<file path="config.mk">
export PLATFORM = asap7
export DESIGN_NAME = square_burst_scheduler
export DESIGN_NICKNAME = d
export VERILOG_FILES = /design/src/rtl/square_burst_scheduler.sv
export SDC_FILE = /design/constraint.sdc
export NUM_CORES = 1
export LEC_CHECK = 0
export ABC_AREA = 1
export BUFFER_PORTS_ARGS = -buffer_cell BUFx4_ASAP7_75t_R
export CORE_MARGIN = 2
export CORE_UTILIZATION = 55
export CORNER = BC
export CTS_CLUSTER_DIAMETER = 8
export DETAILED_ROUTE_END_ITERATION = 16
export PLACE_DENSITY = 0.8
export SLEW_MARGIN = 20
export SYNTH_ARGS = -nofsm -noshare
export SYNTH_HDL_FRONTEND = slang
export SYNTH_SLANG_ARGS = --single-unit
export TNS_END_PERCENT = 50
</file>
<file path="constraint.sdc">
# times in ps, capacitances in fF
create_clock -name clk -period 420 [get_ports clk]
set_clock_uncertainty 15 [all_clocks]
set_input_delay 0 -clock clk [delete_from_list [all_inputs] [get_ports clk]]
set_output_delay 0 -clock clk [all_outputs]
set_load 5 [all_outputs]
</file>
<file path="src/rtl/square_burst_scheduler.sv">
// ---------------------------------------------------------------------------
// square_burst_scheduler
//
// Purpose:
//   Sequencer for the 8-bit square-wave output path. A burst command is taken
//   over a valid/ready handshake. The block then emits a counted number of
//   50%-duty square-wave periods at the programmed half-period and amplitude,
//   followed by a programmed run of zero-output idle-gap clocks. A burst can
//   be aborted at any time. A cycle count of zero runs the wave continuously
//   until abort or reset.
//
// Ports:
//   clk             in   1        system clock, all logic on rising edge
//   reset_n         in   1        synchronous reset, active-low
//   cmd_valid       in   1        command present
//   cmd_ready       out  1        accept on edge with cmd_valid && cmd_ready
//   cmd_half_period in   CNT_W    clocks per half period (0 behaves as 1)
//   cmd_cycles      in   BURST_W  full periods per burst (0 = continuous)
//   cmd_amplitude   in   DATA_W   wave_out value during the high half
//   cmd_gap         in   CNT_W    zero-output clocks after the last period
//   abort           in   1        terminate the current burst immediately
//   wave_out        out  DATA_W   registered square-wave sample
//   busy            out  1        registered, high whenever not IDLE
//   burst_done      out  1        registered one-cycle pulse on completion
// ---------------------------------------------------------------------------
module square_burst_scheduler #(
    parameter int CNT_W   = 16,
    parameter int BURST_W = 8,
    parameter int DATA_W  = 8
) (
    input  logic               clk,
    input  logic               reset_n,
    input  logic               cmd_valid,
    output logic               cmd_ready,
    input  logic [CNT_W-1:0]   cmd_half_period,
    input  logic [BURST_W-1:0] cmd_cycles,
    input  logic [DATA_W-1:0]  cmd_amplitude,
    input  logic [CNT_W-1:0]   cmd_gap,
    input  logic               abort,
    output logic [DATA_W-1:0]  wave_out,
    output logic               busy,
    output logic               burst_done
);

    localparam logic [1:0] IDLE = 2'd0;
    localparam logic [1:0] HIGH = 2'd1;
    localparam logic [1:0] LOW  = 2'd2;
    localparam logic [1:0] GAP  = 2'd3;

    localparam logic [CNT_W-1:0]   CNT_ONE = {{(CNT_W-1){1'b0}}, 1'b1};
    localparam logic [BURST_W-1:0] PER_ONE = {{(BURST_W-1){1'b0}}, 1'b1};

    logic [1:0]         r_state;
    logic [CNT_W-1:0]   r_cnt;        // clocks remaining in current phase, minus one
    logic [BURST_W-1:0] r_per;        // completed full periods
    logic [CNT_W-1:0]   r_half_m1;    // latched half period minus one
    logic [BURST_W-1:0] r_cycles;
    logic [DATA_W-1:0]  r_amp;
    logic [CNT_W-1:0]   r_gap;
    logic [DATA_W-1:0]  r_wave;
    logic               r_busy;
    logic               r_done;

    logic               w_accept;
    logic [CNT_W-1:0]   w_cmd_half_m1;
    logic [BURST_W-1:0] w_per_inc;
    logic               w_last_period;

    assign cmd_ready  = (r_state == IDLE) && !abort;
    assign w_accept   = cmd_valid && cmd_ready;

    // A half period of zero is clamped to one clock, so its reload value is 0.
    assign w_cmd_half_m1 = (cmd_half_period == '0) ? '0 : (cmd_half_period - CNT_ONE);

    // The period just being closed is counted before comparing, so a burst of
    // N cycles ends after exactly N LOW halves. Continuous mode never matches.
    assign w_per_inc     = r_per + PER_ONE;
    assign w_last_period = (r_cycles != '0) && (w_per_inc == r_cycles);

    assign wave_out   = r_wave;
    assign busy       = r_busy;
    assign burst_done = r_done;

    always_ff @(posedge clk) begin
        if (!reset_n) begin
            r_state   <= IDLE;
            r_cnt     <= '0;
            r_per     <= '0;
            r_half_m1 <= '0;
            r_cycles  <= '0;
            r_amp     <= '0;
            r_gap     <= '0;
            r_wave    <= '0;
            r_busy    <= 1'b0;
            r_done    <= 1'b0;
        end else if (abort && (r_state != IDLE)) begin
            // Abort drops straight to IDLE without a completion pulse.
            r_state <= IDLE;
            r_cnt   <= '0;
            r_wave  <= '0;
            r_busy  <= 1'b0;
            r_done  <= 1'b0;
        end else begin
            case (r_state)
                IDLE: begin
                    r_done <= 1'b0;
                    r_wave <= '0;
                    if (w_accept) begin
                        r_half_m1 <= w_cmd_half_m1;
                        r_cycles  <= cmd_cycles;
                        r_amp     <= cmd_amplitude;
                        r_gap     <= cmd_gap;
                        r_cnt     <= w_cmd_half_m1;
                        r_per     <= '0;
                        r_state   <= HIGH;
                        r_wave    <= cmd_amplitude;
                        r_busy    <= 1'b1;
                    end
                end

                HIGH: begin
                    if (r_cnt == '0) begin
                        r_state <= LOW;
                        r_cnt   <= r_half_m1;
                        r_wave  <= '0;
                    end else begin
                        r_cnt <= r_cnt - CNT_ONE;
                    end
                end

                LOW: begin
                    if (r_cnt == '0) begin
                        r_per <= w_per_inc;
                        if (w_last_period) begin
                            if (r_gap == '0) begin
                                r_state <= IDLE;
                                r_busy  <= 1'b0;
                                r_done  <= 1'b1;
                            end else begin
                                r_state <= GAP;
                                r_cnt   <= r_gap - CNT_ONE;
                            end
                        end else begin
                            r_state <= HIGH;
                            r_cnt   <= r_half_m1;
                            r_wave  <= r_amp;
                        end
                    end else begin
                        r_cnt <= r_cnt - CNT_ONE;
                    end
                end

                GAP: begin
                    if (r_cnt == '0) begin
                        r_state <= IDLE;
                        r_busy  <= 1'b0;
                        r_done  <= 1'b1;
                    end else begin
                        r_cnt <= r_cnt - CNT_ONE;
                    end
                end

                default: begin
                    r_state <= IDLE;
                    r_wave  <= '0;
                    r_busy  <= 1'b0;
                    r_done  <= 1'b0;
                end
            endcase
        end
    end

endmodule
</file>
Yosys cells after proc, flatten, opt, wreduce, memory -nomap -nowiden
Index checks and enable logic that the tools add are counted.
{"block": "word_totals", "elab_cells": 85, "out_inout_bits": 11, "reg_bits": 84}
{"block": "classes", "n_bitwise": 2, "eq_ne": 13, "add_sub_neg": 4, "reduce_logical": 22, "muxes": 34}
{"operator": "$mux 16", "n": 7}
{"operator": "$pmux 16 s4", "n": 1}
{"operator": "$logic_not 16->1", "n": 3}
{"operator": "$mux 8", "n": 6}
{"operator": "$sub 16x1->16 const B", "n": 3}
{"operator": "$pmux 8 s3", "n": 1}
{"operator": "$ne 2x2->1 const B", "n": 8}
{"operator": "$pmux 8 s2", "n": 1}
{"operator": "$mux 2", "n": 6}
{"operator": "$reduce_and 4->1", "n": 3}
{"operator": "$mux 1", "n": 9}
{"operator": "$add 8x1->8 const B", "n": 1}
{"operator": "$eq 8x8->1", "n": 1}
{"operator": "$pmux 2 s4", "n": 1}
{"operator": "$reduce_bool 8->1", "n": 1}
{"operator": "$pmux 1 s3", "n": 2}
{"operator": "$reduce_and 3->1", "n": 2}
{"operator": "$reduce_and 6->1", "n": 1}
{"operator": "$reduce_bool 3->1", "n": 2}
{"operator": "$reduce_and 5->1", "n": 1}
{"operator": "$eq 2x2->1 const B", "n": 2}
{"operator": "$logic_and 1x1->1", "n": 4}
{"operator": "$ne 4x4->1 const B", "n": 1}
{"operator": "$reduce_bool 2->1", "n": 2}
{"operator": "other kinds (5)", "n": 6}

Longest topological paths before layout
Gate-level depths: netlist of the first run.
{"block": "logic_depth", "word_depth": 6, "ltp_mapped": 15, "depth_no_buf": 14}

Worst setup path after synthesis of the first run
OpenSTA, ideal clock, no wires.
{"block": "synth_timing", "path_kind": "register to register", "start": "register r_per[0]", "end": "register r_cnt[7]", "required_time_ps": 389.6, "setup_slack_ps": 106.6, "path_stages_with_launch": 13, "period_less_slack_ps": 313.4, "t_arrival_ps": 283.0, "path_cell_list": "DFFHQNx1 -> NOR2x2 -> NAND2x2 -> OAI21x1 -> NAND2x1 -> XNOR2x2 -> NAND2x1 -> NOR3x1 -> AOI21x1 -> OAI21x1 -> BUFx3 -> AO21x1 -> AOI21x1"}
{"block": "synth_via", "elab_chain_cells": 6, "word_cells_on_any_way": 8, "cone_classes": "add/sub (1); eq/ne (2); mux (3); reduce/logical (2)"}
{"item": "start, declared", "line_no": "55", "rtl": "logic [BURST_W-1:0] r_per;"}
{"item": "start signal, assigned", "line_no": "133", "rtl": "r_per <= w_per_inc;"}
{"item": "$add 8x1->8 *", "line_no": "77", "rtl": "assign w_per_inc = r_per + PER_ONE;"}
{"item": "$eq 8x8->1 *", "line_no": "78", "rtl": "assign w_last_period = (r_cycles != '0) && (w_per_inc == r_cycles);"}
{"item": "$logic_and 1x1->1 *", "line_no": "78"}
{"item": "$mux 16", "line_no": "134", "rtl": "if (w_last_period) begin"}
{"item": "$mux 16", "line_no": "132", "rtl": "if (r_cnt == '0) begin"}
{"item": "$pmux 16 s4", "line_no": "104", "rtl": "case (r_state)"}
{"item": "end signal, assigned", "line_no": "113", "rtl": "r_cnt <= w_cmd_half_m1;"}
{"item": "end signal, assigned", "line_no": "141", "rtl": "r_cnt <= r_gap - CNT_ONE;"}
{"item": "end signal, assigned", "line_no": "145", "rtl": "r_cnt <= r_half_m1;"}
{"item": "end, declared", "line_no": "54", "rtl": "logic [CNT_W-1:0] r_cnt;"}
Every way passes the cells marked *; elsewhere a longest branch is shown, timed or not.
A chain may end at the register's enable or synchronous reset.

Worst setup path in the final report of the first run
{"block": "layout_timing", "start": "register r_cnt[0]", "end": "register r_wave[1] (netlist: wave_out[1])"}
{"block": "layout_via", "elab_chain_cells": 3, "word_cells_on_any_way": 4, "cone_classes": "eq/ne (2); reduce/logical (2)"}
{"item": "start signal, assigned", "line_no": "113"}
{"item": "start signal, assigned", "line_no": "124", "rtl": "r_cnt <= r_half_m1;"}
{"item": "start signal, assigned", "line_no": "127", "rtl": "r_cnt <= r_cnt - CNT_ONE;"}
{"item": "$logic_not 16->1 *", "line_no": "122, 132"}
{"item": "$ne 2x2->1 (no line)"}
{"item": "$reduce_and 4->1 (no line) *"}
{"item": "end signal, assigned", "line_no": "116", "rtl": "r_wave <= cmd_amplitude;"}
{"item": "end signal, assigned", "line_no": "146", "rtl": "r_wave <= r_amp;"}
{"item": "end, declared", "line_no": "60", "rtl": "logic [DATA_W-1:0] r_wave;"}
Marked as above.

==> impl_metrics.yaml, run 1 <==
placed_design:
  port-buffer-count: 62
  place_inst: 853
  dp_hpwl_um: 1386
  place_congestion: 0.5977
synth:
  yosysTopAreaCellShare: 0.2795
  avgSynthCellArea_um2: 0.1207
  synthAdderAreaFrac: 0
  synth_top_cell_by_area: "DFFHQNx1"
  synth_xor_area_frac: 0.06406
  synth-seq-area-share: 0.2795
  synth_seq_cells: 84
  syn_inst: 726
  synth_area_um2: 87.63
  synthesis.yosys.warnings: 1
  syn_nets: 778
  synth.area.top_cells: "DFFHQNx1, AOI21x1, NAND2x1"
  synth-compound-area-share: 0.3090
  synth_cell_types: 32
  synthArstFlopShare: 0
  synthFlopType: "DFFHQNx1"
  synth_comb_area_leader: "compound AO/OA/AOI/OAI gates"
  synth-simple-area-share: 0.2687
cts:
  post-cts-setup-buffers: 0
  worstSkewPairLatency_ps: 52
  numCtsBuffers: 9
  cts_buffer_depth: 2
  cts_tree: "done"
  htreeDepth: 3
  root_buffer: "BUFx4"
  cts.reportedPaths.clkPinSlew_ps: 25
  cts_resized: 0
  cts_num_sinks: 84
critical_path:
  reg2reg_depth: 11
  reg2reg_from: "r_cnt[0]"
  critPathMaxFanout: 16
  rr_endpoint: "wave_out[1]"
  arrival_ps: 381
  cp-start-kind: "register"
  worstPathRequired_ps: 449
  worstSetupEndpointType: "register"
  reg2reg_slack_ps: 68
  path_class: "register to register"
layout:
  diodes: 0
  final_cell_mix: "BUFx2, INVx1, DFFHQNx1"
  drive_above_1_share: 0.4652
  fill_cells: 667
  nets: 1023
  area_growth_pct: 27.45
  final_common_cell: "BUFx2"
  final_cells: 1068
sta:
  fmax_mhz: 2843
  fin_crit_sh: 0.8374
  tightest_slew_ps: 101.5
  rsz0062_at_grt: "false"
  setup_tns_ps: 0
  slew_violations: 0
  fin_crit_ps: 351.7
  setup_viol: 0
  hold_violations: 0
  slew-limit-headroom: 0.6829
floorplan:
  io_pins: 63
  core_area_um2: 155.6
  dieArea_um2: 276.3
  row_count: 46
  die_y_um: 16.62
  dieWidth_um: 16.62
  start_util: 0.5632
pwr:
  ir_worst_vdd_mv: 3.339
  leakage_nw: 70.76
  p_per_area_nw_per_um2: 9633
  power_mw: 1.076
global_route:
  overflow: 0
  grt_pass1_vias: 6900
  gr-usage-all-layers: 0.08971
  grt_max_degree: 51
  grt_pass1_wl_um: 3283
run_status:
  outcome: "finished clean"
route:
  drt_first_pass_iters: 4
  vias: 7189
  routed_via_density: 6.731
  post-route-drc-count: 0
  wl_per_cell_um: 1.929
  antenna_left: 0
  postRouteWirelength_um: 2060
  first_iter_violations: 125
hold_path:
  hold_path.class: "primary input to register"
  hold_depth: 7
  min_to: "r_gap[9]"
  hp-start: "cmd_gap[9]"
run:
  maxCapViolations: 0
worst max-delay path, stage by stage, from the launching register on:
cell	delay [ps]
DFFHQNx1	61
AND3x4	36
NAND3x2	21
NOR3x2	18
NAND2x2	18
NOR2x2	14
NAND2x2	30
NOR2x2	24
NOR2x2	22
OR2x2	39
OA21x2	25
BUFx2	12
how the worst max path moves through the flow:
stage,startpoint,end,cells past startpoint
finish,r_cnt[0],wave_out[1],11
global route,r_cnt[0],wave_out[1],11
CTS,r_cnt[0],wave_out[1],11
detailed placement,r_cnt[0],r_cnt[9],13
global placement,r_cnt[0],r_cnt[0],13
floorplan,r_per[0],r_cnt[7],12
kinds of logic after synthesis:
logic type / after synthesis
AOI/OAI and AO/OA: 251
xor gates and xnor gates: 35
buffers and inverters: 124
DFF: 84
and+or+nand+nor: 232
registers in the layout, summed over array words and instances (netlist names):
register / flops
r_amp: 8
r_cycles: 8
burst_done: 1
r_half_m1: 16
busy: 1
r_per: 8
r_state: 2
wave_out: 8
r_gap: 16
r_cnt: 16
through the flow:
| step | cell area (um^2) | hold WS [ps] | utilization | setup WS, ps |
|---|---|---|---|---|
| floorplan | 87.63 | -12.44 | - | 106.6 |
| global placement | 94.61 | 7.221 | 0.6080 | 84.85 |
| detailed placement | 94.61 | 7.496 | 0.6080 | 78.72 |
| CTS | 110.0 | -13.59 | 0.7070 | 73.03 |
| global route | 111.7 | -0.1630 | 0.7178 | 58.96 |
| finish | 111.7 | 1.976 | 0.7178 | 68.30 |
area by class of cell:
cell class              instances  area (um^2)  share of cell area
well taps                      92        2.683             0.02402
clock buffers                  11        1.589             0.01423
repair buffers                272        21.91              0.1962
inverters                      86        3.791             0.03394
flip-flops and latches         84        24.49              0.2193
clock inverters                 5       0.9769            0.008747
multi-input cells             518        56.24              0.5035
metal layers:
metal	vias to the layer above	GRT usage	wire (um)
M7	-	0	0
M6	0	0	1
M5	2	0.02461	63
M4	58	0.02596	192
M3	418	0.1997	1106
M2	3826	0.1799	697
M1	2885	-	-
report_power, final:
group	internal (mW)	switching [mW]	leakage (nW)
Sequential	0.346	0.0376	13.7
Combinational	0.218	0.234	55.3
Clock	0.110	0.129	1.84
Total	0.675	0.401	70.8
Yosys cell counts, types with 17 or more instances:
cell,number
INVx1,84
OA21x2,61
OA211x2,22
AND2x2,17
DFFHQNx1,84
BUFx2,31
NOR2x1,58
AO21x1,54
NAND2x1,80
AND3x1,22
AOI21x1,66
OAI21x1,42
XOR2x2,27
what timing repair did:
| item | in CTS | in global routing |
|---|---|---|
| hold buffers | 176 | 23 |
| endpoints found under the setup margin | 0 | 0 |
| endpoints found under the hold margin | 81 | 19 |
(Power assumes the default switching activity.)
==> inputs of run 2 (changes only) <==
Settings changed: PLACE_DENSITY 0.8 to 0.83.
Clock period 420 ps to 300 ps, I/O delays scaled along.
==> impl_metrics.yaml, run 2 (same netlist as run 1, synthesis figures left out) <==
hold_path:
  hold_depth: 7
  hold_path.class: "primary input to register"
route:
  antenna_left: 0
  postRouteWirelength_um: 2182
  vias: 7633
  wl_per_cell_um: 1.962
  drt_first_pass_iters: 4
  routed_via_density: 6.864
  post-route-drc-count: 0
  first_iter_violations: 106
floorplan:
  start_util: 0.5632
  io_pins: 63
  core_area_um2: 155.6
  dieWidth_um: 16.62
  die_y_um: 16.62
  dieArea_um2: 276.3
  row_count: 46
sta:
  slew_violations: 0
  slew-limit-headroom: 0.7042
  rsz0062_at_grt: "true"
  fmax_mhz: 3340
  hold_violations: 1
  setup_viol: 0
  fin_crit_sh: 0.9979
  setup_tns_ps: 0
  whs_ps: -0.04679
  setup_ws_ps: 0.6227
  fin_crit_ps: 299.4
  tightest_slew_ps: 94.64
layout:
  area_growth_pct: 33.09
  drive_above_1_share: 0.4931
  postLayoutCoreUtil: 0.7495
  top_regs: "r_cnt x16, r_gap x16, r_half_m1 x16"
  final_cell_mix: "BUFx2, INVx1, DFFHQNx1"
  fill_cells: 584
  diodes: 0
  final_common_cell: "BUFx2"
  nets: 1067
global_route:
  grt_max_degree: 51
  overflow: 0
  grt_pass1_wl_um: 3368
  gr-usage-all-layers: 0.09078
  grt_pass1_vias: 7136
critical_path:
  crit_family: "compound AO/OA/AOI/OAI gates"
  arrival_ps: 327
  critPathBufInv: 2
  reg2reg_depth: 12
  cp_num_cells: 12
  worstSetupEndpointType: "register"
  path_class: "register to register"
  slowest_stage: "DFFHQNx2"
  crit_start: "r_per[0]"
  crit_end: "r_cnt[4]"
  cpPeakStageDelay_ps: 50
  crit_chain: "BUFx6f -> XOR2x2 -> XOR2x2 -> NAND2x1 -> NOR2x1 -> NAND3x1 -> NOR3x1 -> AOI21x1 -> OAI21x1 -> BUFx6f -> AO21x1 -> AOI21x1"
  rr_endpoint: "r_cnt[4]"
  reg2reg_slack_ps: 0.6
  worstPathRequired_ps: 328
  reg2reg_from: "r_per[0]"
  critPathMaxFanout: 15
  cp-start-kind: "register"
pwr:
  p_per_area_nw_per_um2: 13610
  ir_worst_vdd_mv: 4.324
  leakage_nw: 77.06
run_status:
  violations: "hold timing"
  outcome: "complete, but fails checks"
cts:
  cts.reportedPaths.clkPinSlew_ps: 23
  worstSkewPairLatency_ps: 52
  cts_tree: "done"
  root_buffer: "BUFx4"
  numCtsBuffers: 9
  htreeDepth: 3
  cts_buffer_depth: 2
  cts_num_sinks: 84
placed_design:
  port-buffer-count: 62
  dp_hpwl_um: 1389
  dp_slack_ps: -1.227
  place_congestion: 0.5669
run:
  maxCapViolations: 0
[run 2: changes by cell type in the layout (fill, tap and decap cells not counted), sizes merged]
cell and change:
BUF +44, CKINVDC +1, INV -1
[run 2: worst min path at each step]
| stage | to | slack, ps | startpoint |
|---|---|---|---|
| after floorplan | r_gap[9] | -12 | cmd_gap[9] |
| after global placement | r_gap[9] | 7 | cmd_gap[9] |
| after global routing | r_gap[9] | -0.2 | cmd_gap[9] |
| after detailed placement | r_gap[9] | 7 | cmd_gap[9] |
| final | r_gap[9] | -0.05 | cmd_gap[9] |
| after CTS | r_cycles[7] | -13 | cmd_cycles[7] |
[run 2: worst min-delay path: cells and delay by family]
kind | cells | cell delay, ps
AO/OA/AOI/OAI | 2 | 13
buffers and inverters | 5 | 66
[run 2: timing repair]
| action | in CTS | in global routing |
|---|---|---|
| hold endpoints to repair | 83 | 16 |
| endpoints found under the setup margin | 1 | 24 |
| hold buffers | 181 | 19 |
| pin swaps | 1 | 14 |
| setup buffers | 2 | 16 |
| gates resized for setup | 0 | 9 |
[run 2: final cells by class]
cell class                 count  area [um^2]  area share
multi-input combinational    518        56.41      0.4837
timing repair buffer         316        26.16      0.2243
sequential                    84        24.51      0.2102
inverter                      86        3.820     0.03275
tap                           92        2.683     0.02300
clock buffer                  11        1.793     0.01538
clock inverter                 5        1.254     0.01075
[run 2: through the flow]
| stage | power [mW] | cell area (um^2) | std cells |
|---|---|---|---|
| after floorplan | 1.047 | 87.70 | 726 |
| after global placement | 1.132 | 97.07 | 879 |
| after detailed placement | 1.139 | 97.07 | 879 |
| after CTS | 1.548 | 113.5 | 1078 |
| after global routing | 1.624 | 116.6 | 1112 |
| final | 1.588 | 116.6 | 1112 |
[run 2: metal layers]
layer | routed length (um) | vias to the layer above | track usage
M1 | - | 2973 | -
M2 | 733 | 4092 | 0.1837
M3 | 1167 | 501 | 0.2004
M4 | 213 | 67 | 0.02681
M5 | 67 | 0 | 0.02476
M6 | 0 | 0 | 0
M7 | 0 | - | 0
[run 2: power breakdown]
group	switching (mW)	internal, mW	leakage, nW	total (mW)
registers	0.0431	0.485	13.7	0.528
logic	0.354	0.341	61.2	0.695
clock network	0.186	0.179	2.13	0.365
==> inputs of run 3 (changes only) <==
Settings changed: CORE_UTILIZATION 55 to 35, PLACE_DENSITY 0.83 to 0.6.
==> impl_metrics.yaml, run 3 (same netlist as run 1, synthesis figures left out) <==
cts:
  root_buffer: "BUFx4"
  htreeDepth: 3
  numCtsBuffers: 9
  cts_num_sinks: 84
  worstSkewPairLatency_ps: 50
  cts.reportedPaths.clkPinSlew_ps: 22
  cts_buffer_depth: 2
  cts_tree: "done"
layout:
  final_common_cell: "BUFx2"
  area_growth_pct: 31.33
  multiInputGateArea_um2: 56.29
  seq_area_um2: 24.51
  drive_above_1_share: 0.4882
  diodes: 0
  top_regs: "r_cnt x16, r_gap x16, r_half_m1 x16"
  final_cell_mix: "BUFx2, INVx1, DFFHQNx1"
  fill_cells: 1274
  postLayoutCoreUtil: 0.4660
  nets: 1061
floorplan:
  io_pins: 63
  core_area_um2: 246.9
  dieArea_um2: 392.9
  row_count: 58
  dieWidth_um: 19.82
  start_util: 0.3549
  die_y_um: 19.82
critical_path:
  cpPeakStageDelay_ps: 49
  critPathMaxFanout: 6
  crit_chain: "BUFx3 -> XOR2x2 -> XOR2x2 -> NAND2x1 -> NOR2x1 -> NAND3x1 -> NOR3x1 -> BUFx3 -> AOI21x1 -> NAND2x1 -> AOI21x1 -> OAI21x1 -> AOI21x1"
  crit_family: "simple AND/OR/NAND/NOR gates"
  worstSetupEndpointType: "register"
  arrival_ps: 315
  slowest_stage: "DFFHQNx2"
  path_common_cell: "AOI21x1"
  worstPathRequired_ps: 326
  critPathBufInv: 2
  path_class: "register to register"
  cp-start-kind: "register"
pwr:
  p_per_area_nw_per_um2: 12730
  ir_worst_vdd_mv: 3.095
  power_mw: 1.465
  leakage_nw: 74.57
route:
  antenna_left: 0
  routed_via_density: 6.310
  wl_per_cell_um: 1.844
  vias: 7130
  drt_first_pass_iters: 4
  first_iter_violations: 134
  post-route-drc-count: 0
  postRouteWirelength_um: 2084
sta:
  hold_violations: 0
  setup_viol: 0
  fin_crit_sh: 0.9647
  slew_violations: 0
  whs_ps: 2.895
  rsz0062_at_grt: "true"
  fmax_mhz: 3455
  fin_crit_ps: 289.4
  tightest_slew_ps: 82.02
  slew-limit-headroom: 0.7437
global_route:
  overflow: 0
  grt_pass1_wl_um: 3283
  grt_pass1_vias: 6591
  gr-usage-all-layers: 0.06435
  grt_max_degree: 51
placed_design:
  port-buffer-count: 62
  place_congestion: 0.5859
  dp_hpwl_um: 1453
run:
  maxCapViolations: 0
hold_path:
  hold_path.class: "primary input to register"
run_status:
  outcome: "finished clean"
[run 3: metal layers]
| metal | wire length, um | vias to the layer above | GRT usage | share of wire |
|---|---|---|---|---|
| M1 | - | 2961 | - | - |
| M3 | 1014 | 242 | 0.1312 | 0.49 |
| M2 | 867 | 3879 | 0.1463 | 0.42 |
| M6 | 0 | 0 | 0 | 0 |
| M4 | 139 | 48 | 0.01883 | 0.067 |
| M7 | 0 | - | 0 | 0 |
| M5 | 63 | 0 | 0.01536 | 0.030 |
[run 3: timing repair]
item                                    in CTS  in global routing
setup buffers                                0                 10
hold buffers                               185                 17
endpoints found under the hold margin       83                 17
gates resized for setup                      0                  1
endpoints found under the setup margin       0                 24
[run 3: through the flow]
step | std cells | area [um^2] | setup WS (ps) | TNS [ps]
after floorplan | 726 | 87.70 | -0.7704 | -6.176
after global placement | 902 | 97.63 | 6.119 | 0
after detailed placement | 902 | 97.63 | 3.241 | 0
after CTS | 1103 | 112.9 | 1.043 | 0
after global routing | 1130 | 115.1 | -0.3117 | -0.3117
final | 1130 | 115.1 | 10.59 | 0
[run 3: final timing paths]
path	from	end	depth (start not counted)	slack, ps
min reg2reg	busy	busy	1	31
max	r_per[0]	r_cnt[9]	13	11
max reg2reg	r_per[0]	r_cnt[9]	13	11
min	cmd_gap[2]	r_gap[2]	6	3
[run 3: power by group]
group / total (mW) / switching [mW] / internal [mW]
registers: 0.527 / 0.0416 / 0.485
clock network: 0.264 / 0.172 / 0.0918
logic: 0.674 / 0.343 / 0.331
[run 3: worst register-to-register path, stage delays in order, from the launching register on]
cell and delay, ps:
DFFHQNx2 49, BUFx3 20, XOR2x2 28, XOR2x2 21
NAND2x1 9, NOR2x1 12, NAND3x1 16, NOR3x1 19
BUFx3 20, AOI21x1 26, NAND2x1 14, AOI21x1 12
OAI21x1 10, AOI21x1 10
[run 3: final cells by class]
class                   instances  area share
repair buffers                310      0.2199
flip-flops and latches         84      0.2130
inverters                      86     0.03307
well taps                     116     0.02939
clock buffers                  10    0.008615
clock inverters                 6    0.006842
multi-input cells             518      0.4892
